File: config.mk
export PLATFORM = ihp-sg13g2
export DESIGN_NAME = addsub_pipe
export DESIGN_NICKNAME = d
export VERILOG_FILES = /design/src/rtl/addsub_pipe.sv
export SDC_FILE = /design/constraint.sdc
export NUM_CORES = 1
export LEC_CHECK = 0
export CAP_MARGIN = 40
export CORE_ASPECT_RATIO = 1.2
export CORE_MARGIN = 24
export CORE_UTILIZATION = 45
export CTS_CLUSTER_SIZE = 7
export DETAILED_ROUTE_END_ITERATION = 7
export DONT_BUFFER_PORTS = 1
export PLACE_DENSITY_LB_ADDON = 0.08
export SLEW_MARGIN = 40
export SYNTH_ARGS = -nofsm -noshare
export SYNTH_HDL_FRONTEND = slang
export SYNTH_SLANG_ARGS = --single-unit
File: constraint.sdc
create_clock -name clk -period 2.1 [get_ports clk]
set_input_delay 0.105 -clock clk [delete_from_list [all_inputs] [get_ports clk]]
set_output_delay 0.105 -clock clk [all_outputs]
set_load 0.01 [all_outputs]
File: src/rtl/addsub_pipe.sv
// Pipelined add/subtract: one SEG-bit segment per stage, carry rippling one segment per cycle.
// Optional saturation on overflow when ADDSUB_SAT_EN is defined; NSEG must be at least 2.
module addsub_pipe #(
    parameter int WIDTH = 32,
    parameter int SEG   = 8
) (
    input  logic             clk,
    input  logic             rst_n,
    input  logic             in_valid,
    output logic             in_ready,
    input  logic [WIDTH-1:0] a,
    input  logic [WIDTH-1:0] b,
    input  logic             sub,
    input  logic             sign,
    output logic             out_valid,
    input  logic             out_ready,
    output logic [WIDTH-1:0] s,
    output logic             overflow,
    output logic             carry_out,
    output logic             zero
);

    localparam int NSEG = WIDTH / SEG;
    localparam int LAST = NSEG - 1;
    localparam logic [WIDTH-1:0] SEG_ONES = WIDTH'({SEG{1'b1}});

    // Inter-stage registers: stage k holds operands, partial sum and carry after segment k.
    logic             vld_q  [LAST];
    logic             sub_q  [LAST];
    logic             sign_q [LAST];
    logic [WIDTH-1:0] a_q    [LAST];
    logic [WIDTH-1:0] b_q    [LAST];
    logic [WIDTH-1:0] r_q    [LAST];
    logic             c_q    [LAST];

    logic             out_valid_q;
    logic [WIDTH-1:0] s_q;
    logic             ovf_q;
    logic             cout_q;
    logic             zero_q;

    logic             v_in    [NSEG];
    logic             sub_in  [NSEG];
    logic             sign_in [NSEG];
    logic [WIDTH-1:0] a_in    [NSEG];
    logic [WIDTH-1:0] b_in    [NSEG];
    logic [WIDTH-1:0] r_in    [NSEG];
    logic             cin     [NSEG];
    logic [SEG:0]     seg_w   [NSEG];
    logic [WIDTH-1:0] r_d     [NSEG];

    logic             advance;
    logic             c_last;
    logic             a_msb;
    logic             b_msb;
    logic             ovf_d;
    logic [WIDTH-1:0] s_d;
    logic             zero_d;

    assign advance = out_ready | ~out_valid_q;

    for (genvar k = 0; k < NSEG; k++) begin : g_stage
        if (k == 0) begin : g_first
            assign v_in[k]    = in_valid;
            assign sub_in[k]  = sub;
            assign sign_in[k] = sign;
            assign a_in[k]    = a;
            assign b_in[k]    = sub ? ~b : b;
            assign r_in[k]    = '0;
            assign cin[k]     = sub;
        end else begin : g_next
            assign v_in[k]    = vld_q[k-1];
            assign sub_in[k]  = sub_q[k-1];
            assign sign_in[k] = sign_q[k-1];
            assign a_in[k]    = a_q[k-1];
            assign b_in[k]    = b_q[k-1];
            assign r_in[k]    = r_q[k-1];
            assign cin[k]     = c_q[k-1];
        end
        assign seg_w[k] = {1'b0, a_in[k][k*SEG +: SEG]} + {1'b0, b_in[k][k*SEG +: SEG]}
                        + (SEG+1)'(cin[k]);
        assign r_d[k]   = (r_in[k] & ~(SEG_ONES << (k*SEG)))
                        | (WIDTH'(seg_w[k][SEG-1:0]) << (k*SEG));
    end

    // Flags and optional saturation are resolved while the last segment is added.
    always_comb begin
        c_last = seg_w[LAST][SEG];
        a_msb  = a_in[LAST][WIDTH-1];
        b_msb  = b_in[LAST][WIDTH-1];
        if (sign_in[LAST]) begin
            ovf_d = (a_msb == b_msb) && (r_d[LAST][WIDTH-1] != a_msb);
        end else begin
            ovf_d = sub_in[LAST] ? ~c_last : c_last;
        end
        s_d = r_d[LAST];
`ifdef ADDSUB_SAT_EN
        if (ovf_d) begin
            if (sign_in[LAST]) begin
                s_d = a_msb ? {1'b1, {(WIDTH-1){1'b0}}} : {1'b0, {(WIDTH-1){1'b1}}};
            end else begin
                s_d = sub_in[LAST] ? '0 : '1;
            end
        end
`endif
        zero_d = (s_d == '0);
    end

    always_ff @(posedge clk or negedge rst_n) begin
        if (!rst_n) begin
            for (int k = 0; k < LAST; k++) begin
                vld_q[k]  <= 1'b0;
                sub_q[k]  <= 1'b0;
                sign_q[k] <= 1'b0;
                a_q[k]    <= '0;
                b_q[k]    <= '0;
                r_q[k]    <= '0;
                c_q[k]    <= 1'b0;
            end
            out_valid_q <= 1'b0;
            s_q         <= '0;
            ovf_q       <= 1'b0;
            cout_q      <= 1'b0;
            zero_q      <= 1'b0;
        end else if (advance) begin
            for (int k = 0; k < LAST; k++) begin
                vld_q[k]  <= v_in[k];
                sub_q[k]  <= sub_in[k];
                sign_q[k] <= sign_in[k];
                a_q[k]    <= a_in[k];
                b_q[k]    <= b_in[k];
                r_q[k]    <= r_d[k];
                c_q[k]    <= seg_w[k][SEG];
            end
            out_valid_q <= v_in[LAST];
            s_q         <= s_d;
            ovf_q       <= ovf_d;
            cout_q      <= c_last;
            zero_q      <= zero_d;
        end
    end

    assign in_ready  = advance;
    assign out_valid = out_valid_q;
    assign s         = s_q;
    assign overflow  = ovf_q;
    assign carry_out = cout_q;
    assign zero      = zero_q;

endmodule

==> results by group, run 1 <==
Clocking
  • TritonCTS sink count: 192
  • Worst skew pair latency: 370 ps
  • H-Tree Depth: 5
  • Clock slew at reported path FFs: 30 ps
  • Setup Buffers After CTS: 0
  • Root buffer cell: buf_8
  • Clock Tree Buf Depth: 3
  • Resized Gates After CTS: 0
  • CTS Buf Count: 49
  • CTS tree: built

Pwr
  • Peak VDD IR: 15.1 mV
  • Part of the power in registers: 0.546
  • Sw frac: 0.240
  • Cell internal pwr: 11200 uW
  • Power per cell area: 740 nW/um^2
  • Share of total power in the clock network: 0.226
  • Logic pwr share: 0.228
  • Static Leakage: 1.27 uW
  • Sw power: 3550 uW
  • Pwr Total: 14800 uW

STA
  • Actual slew at the worst max-slew pin: 354 ps
  • Pins Over Slew Limit: 0
  • Post-route minimum period: 1590 ps
  • Highest clock rate: 0.628 GHz
  • Pins over their fanout limit: 1
  • TNS Setup: 0 ps
  • Worst Skew: 11.0 ps
  • Finish-stage setup viols: 0
  • RSZ-0062 raised after global routing: no
  • Slew margin rel.: 0.859
  • Worst hold slack: -116 ps
  • Final hold vios: 172
  • Final period util: 0.758

Job
  • Max-cap viol count: 0

Synthesis
  • Mapped Cells: 883
  • Yosys cell types: 37
  • Syn Area/Cell: 19.6 um^2
  • Post-synthesis cell area: 17300 um^2
  • Seq/Total Area, Yosys: 0.544
  • YS warnings: 1
  • Seq cells post-synth: 192
  • Mapped Nets: 953

Global route
  • Tot GR Track Use: 0.0661
  • Largest net degree at the start of global routing: 174
  • GRT Residual Overflow: 0
  • Antenna violations before repair: 0
  • First-pass GRT wire length: 46500 um
  • Vias in the first global route: 6914

Die
  • N_taps: 0
  • Chip Height: 263 um
  • Die width: 227 um
  • Total I/O pin count: 107
  • # rows: 56
  • Initial Util: 0.458
  • Die area: 59600 um^2
  • Core area: 37800 um^2

Hold path
  • Hold Path Class: in2async

Critical path
  • CP Data Required Time: 2330 ps
  • Critical path class: reg2reg
  • Nature of the critical path startpoint: register
  • CP max FO: 8
  • CP arrival: 1820 ps
  • Worst setup EP type: register

Cells and area
  • Share of cells above drive strength 1: 0.0655
  • Fillers: 1997
  • Synth-to-Final Area Change: 15.5%
  • Ant diodes: 0
  • Commonest non-fill, non-tap cell in the layout: dfrbpq_1
  • Layout net count: 1079
  • Commonest cells after routing, fill and taps aside: 192 x dfrbpq_1, 117 x mux2_1, 89 x dlygate4sd3_1
  • Finished Layout Cells: 1007

Drt
  • DRT antenna net count: 0
  • Vias/cell: 6.49
  • Metal2 wire length: 16400 um
  • Final wirelength: 29100 um
  • Pre-Repair DR Iteration Count: 4
  • Drt initial violations: 321
  • Vias after detailed routing: 6531
  • Metal3 wire length: 12200 um
  • Metal4 routed WL: 501 um
  • DRC viols: 0
  • Wire per inst: 28.9 um

Status
  • Violated checks: hold timing, fanout limit
  • Status: complete, but fails checks

Placement
  • PortBufs: 0
  • Cell count after placement: 867
  • Final HPWL DP: 20800 um
  • Gpl congestion: 0.506
==> final timing paths <==
check / start / end / slack (ps) / depth (start not counted)
hold / removal: rst_n / sign_in[1] / -120 / 0
setup / recovery: out_valid / b_in[81] / 510 / 8
max in group asynchronous: rst_n / sign_in[2] / 1580 / 2
setup reg to reg: out_valid / b_in[81] / 510 / 8
min in group clk: sub / r_in[69] / 0 / 3
hold reg to reg: r_in[46] / r_in[46] / 280 / 2
==> cell usage after synthesis, drive strengths merged <==
cell type / number / area share
a21o: 10 / 0.0073
a21oi: 40 / 0.022
a221oi: 10 / 0.0084
a22oi: 6 / 0.0038
and2: 9 / 0.0047
and3: 7 / 0.0051
and4: 1 / 0.00084
buf: 65 / 0.038
dfrbpq: 192 / 0.54
inv: 17 / 0.0055
mux2: 117 / 0.12
nand2: 90 / 0.038
nand2b: 14 / 0.0077
nand3: 13 / 0.0068
nand3b: 4 / 0.0029
nand4: 10 / 0.0063
nor2: 46 / 0.019
nor2b: 12 / 0.0067
nor3: 15 / 0.0087
nor4: 20 / 0.015
o21ai: 76 / 0.040
or2: 12 / 0.0063
or3: 6 / 0.0044
or4: 2 / 0.0017
xnor2: 65 / 0.055
xor2: 24 / 0.020
==> flip-flops by register name (all words and copies together) (netlist names), 3 cells and up <==
signal   flops
a_in        48
b_in        48
r_in        48
s           32
c_q          3
sign_in      3
sub_in       3
v_in         3
==> routing by layer <==
metal	global-route usage	vias up	part of all wire
Metal1	-	3456	-
Metal2	0.170	2993	0.56
Metal3	0.101	80	0.42
Metal4	0.00103	2	0.017
Metal5	0	-	0.000069
==> repair_timing <==
action / 4_1_cts / 5_1_grt
setup endpoints to repair: 0 / 0
endpoints found under the hold margin: 72 / 0
hold buffers: 89 / 0
==> critical path: stages, from the launching register on <==
cell      delay (ps)
dfrbpq_1         210
nor2b_1          210
buf_1            170
buf_1            190
buf_1            160
buf_1            180
buf_1            190
nand2_1           90
o21ai_1           60
==> through the flow <==
stage / setup WS (ps) / area [um^2] / util
6_report: 508 / 20000 / 0.529
3_3_place_gp: 559 / 17000 / 0.450
3_5_place_dp: 481 / 17000 / 0.450
4_1_cts: 410 / 20000 / 0.528
5_1_grt: 282 / 20000 / 0.529
2_1_floorplan: 805 / 17300 / -
==> power groups by stage <==
stage / sequential [uW] / combinational (uW) / clock, uW
floorplan: 7670 / 2930 / 0
CTS: 8130 / 3390 / 3390
detailed placement: 8160 / 3230 / 0
global placement: 8130 / 3160 / 0
finish: 8080 / 3370 / 3340
global route: 8270 / 3780 / 3550
==> logic make-up after synthesis <==
group,after synthesis,synth area share
buffers and inverters,82,0.0430
xor gates and xnor gates,89,0.0747
DFF,192,0.544
and+or+nand+nor,261,0.135
AOI/OAI and AO/OA,142,0.0810
muxes,117,0.123
==> area by class of cell <==
type / instances / area (um^2) / area share
clock buffers: 49 / 1500 / 0.0753
inverters: 17 / 94.3 / 0.00472
multi-input cells: 609 / 7150 / 0.358
flip-flops and latches: 192 / 9410 / 0.471
repair buffers: 140 / 1830 / 0.0915
No activity file was read; power rests on OpenSTA's default activity.
==> run 2, diff against run 1 <==
==> constraint.sdc (replaced) <==
create_clock -name clk -period 1.4 [get_ports clk]
set_input_delay 0.07 -clock clk [delete_from_list [all_inputs] [get_ports clk]]
set_output_delay 0.07 -clock clk [all_outputs]
set_load 0.01 [all_outputs]
==> results by group, run 2 (synthesized netlist as in run 1, its figures left out) <==
Job
  • Max-cap viol count: 0 (unchanged)

STA
  • RSZ-0062 raised after global routing: yes
  • Worst hold slack: -152 ps (-35.6 ps)
  • Worst Skew: 6.33 ps (-4.69 ps)
  • Actual slew at the worst max-slew pin: 306 ps (-47.5 ps)
  • Slew margin rel.: 0.878 (+0.0190)
  • Pins Over Slew Limit: 0 (unchanged)
  • Highest clock rate: 0.723 GHz (+15%)
  • Final period util: 0.988 (+0.230)
  • Pins over their fanout limit: 1 (unchanged)
  • Post-route minimum period: 1380 ps (-209 ps)
  • Final hold vios: 100 (-42%)
  • Final WS setup: 16.8 ps (-491 ps)
  • Finish-stage setup viols: 0 (unchanged)

Die
  • Die area: 59600 um^2 (unchanged)
  • Chip Height: 263 um (unchanged)
  • Core area: 37800 um^2 (unchanged)
  • Die width: 227 um (unchanged)
  • # rows: 56 (unchanged)
  • Total I/O pin count: 107 (unchanged)
  • Initial Util: 0.458 (unchanged)
  • N_taps: 0 (unchanged)

Global route
  • GRT Residual Overflow: 0 (unchanged)
  • Vias in the first global route: 7130 (+3.1%)
  • Antenna violations before repair: 0 (unchanged)
  • First-pass GRT wire length: 47900 um (+3.0%)
  • Tot GR Track Use: 0.0685 (+0.00238)
  • Largest net degree at the start of global routing: 160 (-8.0%)

Status
  • Status: complete, but fails checks
  • Violated checks: hold timing, fanout limit

Clocking
  • Clock Tree Buf Depth: 3 (unchanged)
  • Root buffer cell: buf_8
  • CTS tree: built
  • TritonCTS sink count: 192 (unchanged)
  • H-Tree Depth: 5 (unchanged)
  • CTS Buf Count: 49 (unchanged)
  • Worst skew pair latency: 370 ps (about the same)
  • Clock slew at reported path FFs: 30 ps (about the same)

Cells and area
  • Commonest cells after routing, fill and taps aside: 183 x dfrbpq_1, 117 x mux2_1, 107 x buf_1
  • Commonest non-fill, non-tap cell in the layout: dfrbpq_1
  • Synth-to-Final Area Change: 19.3%
  • Layout net count: 1155 (+7.0%)
  • Fillers: 1975 (-1.1%)
  • Share of cells above drive strength 1: 0.0877 (+0.0222)
  • Ant diodes: 0 (unchanged)

Placement
  • Place WS: -33.2 ps (-514 ps)
  • Gpl congestion: 0.508 (+0.42%)
  • PortBufs: 0 (unchanged)
  • Final HPWL DP: 21500 um (+3.4%)

Drt
  • Metal3 wire length: 12800 um (+5.6%)
  • Wire per inst: 28.0 um (-3.1%)
  • Metal4 routed WL: 581 um (+16%)
  • DRC viols: 0 (unchanged)
  • Metal2 wire length: 16900 um (+2.9%)
  • Final wirelength: 30300 um (+4.2%)
  • DRT antenna net count: 0 (unchanged)
  • Vias after detailed routing: 6782 (+3.8%)
  • Top Layer Used: Metal4
  • Pre-Repair DR Iteration Count: 4 (unchanged)
  • Drt initial violations: 369 (+15%)
  • Vias/cell: 6.26 (-3.4%)

Critical path
  • CP arrival: 1630 ps (-190 ps)
  • Critical path class: reg2reg
  • CP Data Required Time: 1650 ps (-680 ps)
  • Worst setup EP type: register
  • R2R setup slack: 20 ps (-490 ps)
  • CP max FO: 4 (-4)
  • Nature of the critical path startpoint: register

Pwr
  • Power per cell area: 1110 nW/um^2 (+49%)
  • Peak VDD IR: 39.9 mV (+160%)
  • Static Leakage: 1.23 uW (-2.6%)

Hold path
  • Hold Path Class: in2async
## run 2: cell types whose count changed in the layout (fill, tap and decap cells not counted), moves of 2 or more
cell           before  now
dlygate4sd3_1      89   91
buf_4               0    2
dfrbpq_1          192  183
buf_2               3   16
buf_1              48  107
dfrbpq_2            0    9
## run 2: where the power goes
part	internal [uW]	total, uW	switching, uW
sequential	10700	12000	1300
clock	3390	5060	1670
combinational	3110	5730	2620
## run 2: critical path, cell delays in order, from the launching register on
cell,delay [ps]
dfrbpq_2,180
o21ai_1,170
a21oi_1,150
nor4_1,140
o21ai_1,80
a22oi_1,120
a21o_1,180
buf_2,100
xnor2_1,90
o21ai_1,60
## run 2: final timing paths
path	start	endpoint	cells after the start
max reg2reg	c_q[1]	r_in[22]	9
max	c_q[1]	r_in[22]	9
min	rst_n	b_in[30]	0
min reg2reg	b_in[62]	b_in[30]	2
max in group asynchronous	rst_n	carry_out	4
min in group clk	b[3]	r_in[68]	4
## run 2: through the flow
stage          std cells  utilization  area, um^2  setup TNS [ps]  total power (uW)
3_5_place_dp         925        0.461       17400            -156             17400
6_report            1083        0.546       20600               0             22800
2_1_floorplan        883            -       17300               0             15900
3_3_place_gp         925        0.461       17400           -45.2             17300
5_1_grt             1083        0.546       20600            -648             24000
4_1_cts             1068        0.541       20500           -13.0             22800
## run 2: timing repair
item / 4_1_cts / 5_1_grt
gates resized for setup: 4 / 20
hold buffers: 91 / 0
setup endpoints to repair: 9 / 36
pin swaps: 3 / 20
setup buffers: 3 / 10
hold endpoints to repair: 94 / 0
## run 2: final cells by class
| class | count | area (um^2) | share of cell area |
|---|---|---|---|
| repair buffers | 216 | 2440 | 0.118 |
| inverters | 17 | 96.2 | 0.00466 |
| multi-input cells | 609 | 7170 | 0.348 |
| flip-flops and latches | 192 | 9420 | 0.457 |
| clock buffers | 49 | 1500 | 0.0729 |
## run 2: routing by layer
metal	GRT usage	up-vias
Metal1	-	3605
Metal5	0	-
Metal3	0.104	125
Metal2	0.178	3052
Metal4	0	0
==> run 3, diff against run 2 <==
--- a/config.mk
+++ b/config.mk
@@ -12,7 +12,6 @@
 export CTS_CLUSTER_SIZE = 7
 export DETAILED_ROUTE_END_ITERATION = 7
 export DONT_BUFFER_PORTS = 1
-export PLACE_DENSITY_LB_ADDON = 0.08
 export SLEW_MARGIN = 40
 export SYNTH_ARGS = -nofsm -noshare
 export SYNTH_HDL_FRONTEND = slang
==> results by group, run 3 (synthesized netlist as in run 1, its figures left out) <==
Status
  • Status: complete, but fails checks
  • Violated checks: hold timing, fanout limit

Drt
  • Pre-Repair DR Iteration Count: 4 (unchanged)
  • Metal4 routed WL: 585 um (+0.69%)
  • DRC viols: 0 (unchanged)
  • Vias after detailed routing: 6504 (-4.1%)
  • Final wirelength: 29200 um (-3.6%)
  • Wire per inst: 27.5 um (-2.0%)
  • DRT antenna net count: 0 (unchanged)
  • Metal3 wire length: 11700 um (-8.6%)
  • Vias/cell: 6.11 (-2.5%)
  • Metal2 wire length: 16900 um (about the same)
  • Drt initial violations: 379 (+2.7%)

Die
  • Initial Util: 0.458 (unchanged)
  • Core area: 37800 um^2 (unchanged)
  • N_taps: 0 (unchanged)
  • # rows: 56 (unchanged)
  • Die width: 227 um (unchanged)
  • Chip Height: 263 um (unchanged)
  • Total I/O pin count: 107 (unchanged)
  • Die area: 59600 um^2 (unchanged)

Clocking
  • CTS tree: built
  • TritonCTS sink count: 192 (unchanged)
  • Root buffer cell: buf_8
  • CTS Buf Count: 49 (unchanged)
  • H-Tree Depth: 5 (unchanged)
  • Clock Tree Buf Depth: 3 (unchanged)
  • Worst skew pair latency: 370 ps (about the same)
  • Clock slew at reported path FFs: 30 ps (about the same)

Critical path
  • R2R setup slack: 50 ps (+40 ps)
  • Critical path class: reg2reg
  • R2R Path Start: c_q[1]
  • Nature of the critical path startpoint: register
  • Worst Setup EP: r_in[23]
  • CP max FO: 4 (unchanged)
  • Worst r2r path cells: 8 (-1)
  • Critical Path Start: c_q[1]
  • Worst setup EP type: register
  • Terminus of the critical flop-to-flop path: r_in[23]
  • CP Data Required Time: 1630 ps (-20 ps)
  • CP arrival: 1580 ps (-50 ps)

STA
  • Pins Over Slew Limit: 0 (unchanged)
  • Highest clock rate: 0.743 GHz (+2.8%)
  • Actual slew at the worst max-slew pin: 278 ps (-28.6 ps)
  • Worst hold slack: -145 ps (+6.46 ps)
  • Slew margin rel.: 0.889 (+0.0114)
  • Final hold vios: 108 (+8.0%)
  • RSZ-0062 raised after global routing: yes
  • Finish-stage setup viols: 0 (unchanged)
  • Worst Skew: 6.08 ps (-0.253 ps)
  • Final period util: 0.961 (-0.0269)
  • Final WS setup: 54.4 ps (+37.7 ps)
  • Post-route minimum period: 1350 ps (-37.7 ps)
  • TNS Setup: 0 ps (unchanged)
  • Pins over their fanout limit: 1 (unchanged)

Global route
  • GRT Residual Overflow: 0 (unchanged)
  • Vias in the first global route: 6833 (-4.2%)
  • Largest net degree at the start of global routing: 193 (+21%)
  • Tot GR Track Use: 0.0662 (-0.00225)
  • First-pass GRT wire length: 46000 um (-4.1%)
  • Antenna violations before repair: 0 (unchanged)

Cells and area
  • Share of cells above drive strength 1: 0.0995 (+0.0118)
  • Layout net count: 1137 (-1.6%)
  • Commonest cells after routing, fill and taps aside: 177 x dfrbpq_1, 117 x mux2_1, 94 x dlygate4sd3_1
  • Synth-to-Final Area Change: 19.0%
  • Ant diodes: 0 (unchanged)
  • Commonest non-fill, non-tap cell in the layout: dfrbpq_1
  • Post-Route Utilization: 0.545 (-0.00115)

Placement
  • Final HPWL DP: 20600 um (-4.5%)
  • Gpl congestion: 0.503 (-1.0%)
  • Place WS: -46.5 ps (-13.3 ps)
  • PortBufs: 0 (unchanged)

Pwr
  • Peak VDD IR: 13.6 mV (-66%)
  • Share of total power in the clock network: 0.223 (about the same)
  • Part of the power in registers: 0.533 (+0.006)
  • Power per cell area: 1100 nW/um^2 (-0.49%)
  • Sw frac: 0.241 (-0.00444)
  • Sw power: 5450 uW (-2.5%)
  • Pwr Total: 22600 uW (-0.70%)
  • Cell internal pwr: 17200 uW (-0.12%)
  • Static Leakage: 1.23 uW (-0.33%)
  • Logic pwr share: 0.244 (-0.007)

Job
  • Max-cap viol count: 0 (unchanged)

Hold path
  • Hold Path Class: in2async
-- run 3: critical path, cell delays in order (launching register included) --
cell	delay, ps
dfrbpq_2	190
o21ai_1	110
a21oi_2	120
a221oi_1	70
nor4_2	150
a22oi_1	130
a21o_1	180
a21o_1	120
a221oi_1	140
-- run 3: how the worst min path moves through the flow --
| stage | startpoint | end | slack, ps | depth (start not counted) |
|---|---|---|---|---|
| final | rst_n | s[30] | -150 | 0 |
| after global routing | b[4] | r_in[70] | 5 | 4 |
| after CTS | out_ready | s[13] | 2 | 3 |
| after detailed placement | a[12] | a_in[76] | 170 | 2 |
| after global placement | a[10] | a_in[74] | 170 | 2 |
| after floorplan | rst_n | a_in[24] | 170 | 0 |
-- run 3: power groups by stage --
stage | combinational, uW | sequential, uW | clock, uW
finish | 5520 | 12100 | 5040
global route | 6150 | 12400 | 5360
CTS | 5370 | 12100 | 5110
detailed placement | 5070 | 12200 | 0
global placement | 5010 | 12100 | 0
floorplan | 4390 | 11500 | 0
-- run 3: final cells by class --
class	instances	area, um^2
clock buffers	49	1500
fillers	2008	17200
flip-flops and latches	192	9430
multi-input cells	609	7230
repair buffers	198	2330
inverters	17	94.3
-- run 3: timing repair --
action	in CTS	in global routing
resized for setup	1	34
hold buffers	94	0
setup buffers	1	18
pin swaps	1	28
setup endpoints to repair	2	28
hold endpoints to repair	60	0
-- run 3: metrics by stage --
step / instance area, um^2 / hold WS, ps / cells
after floorplan: 17300 / 166 / 883
after global placement: 17300 / 169 / 904
after detailed placement: 17300 / 172 / 904
after CTS: 20300 / 2.43 / 1048
after global routing: 20600 / 4.52 / 1065
final: 20600 / -145 / 1065
-- run 3: metal layers --
metal   vias up  global-route usage  share of wire
Metal5        -                   0        0.00010
Metal4        2             0.00205          0.020
Metal3       79              0.0978           0.40
Metal2     2862               0.173           0.58
Metal1     3561                   -              -
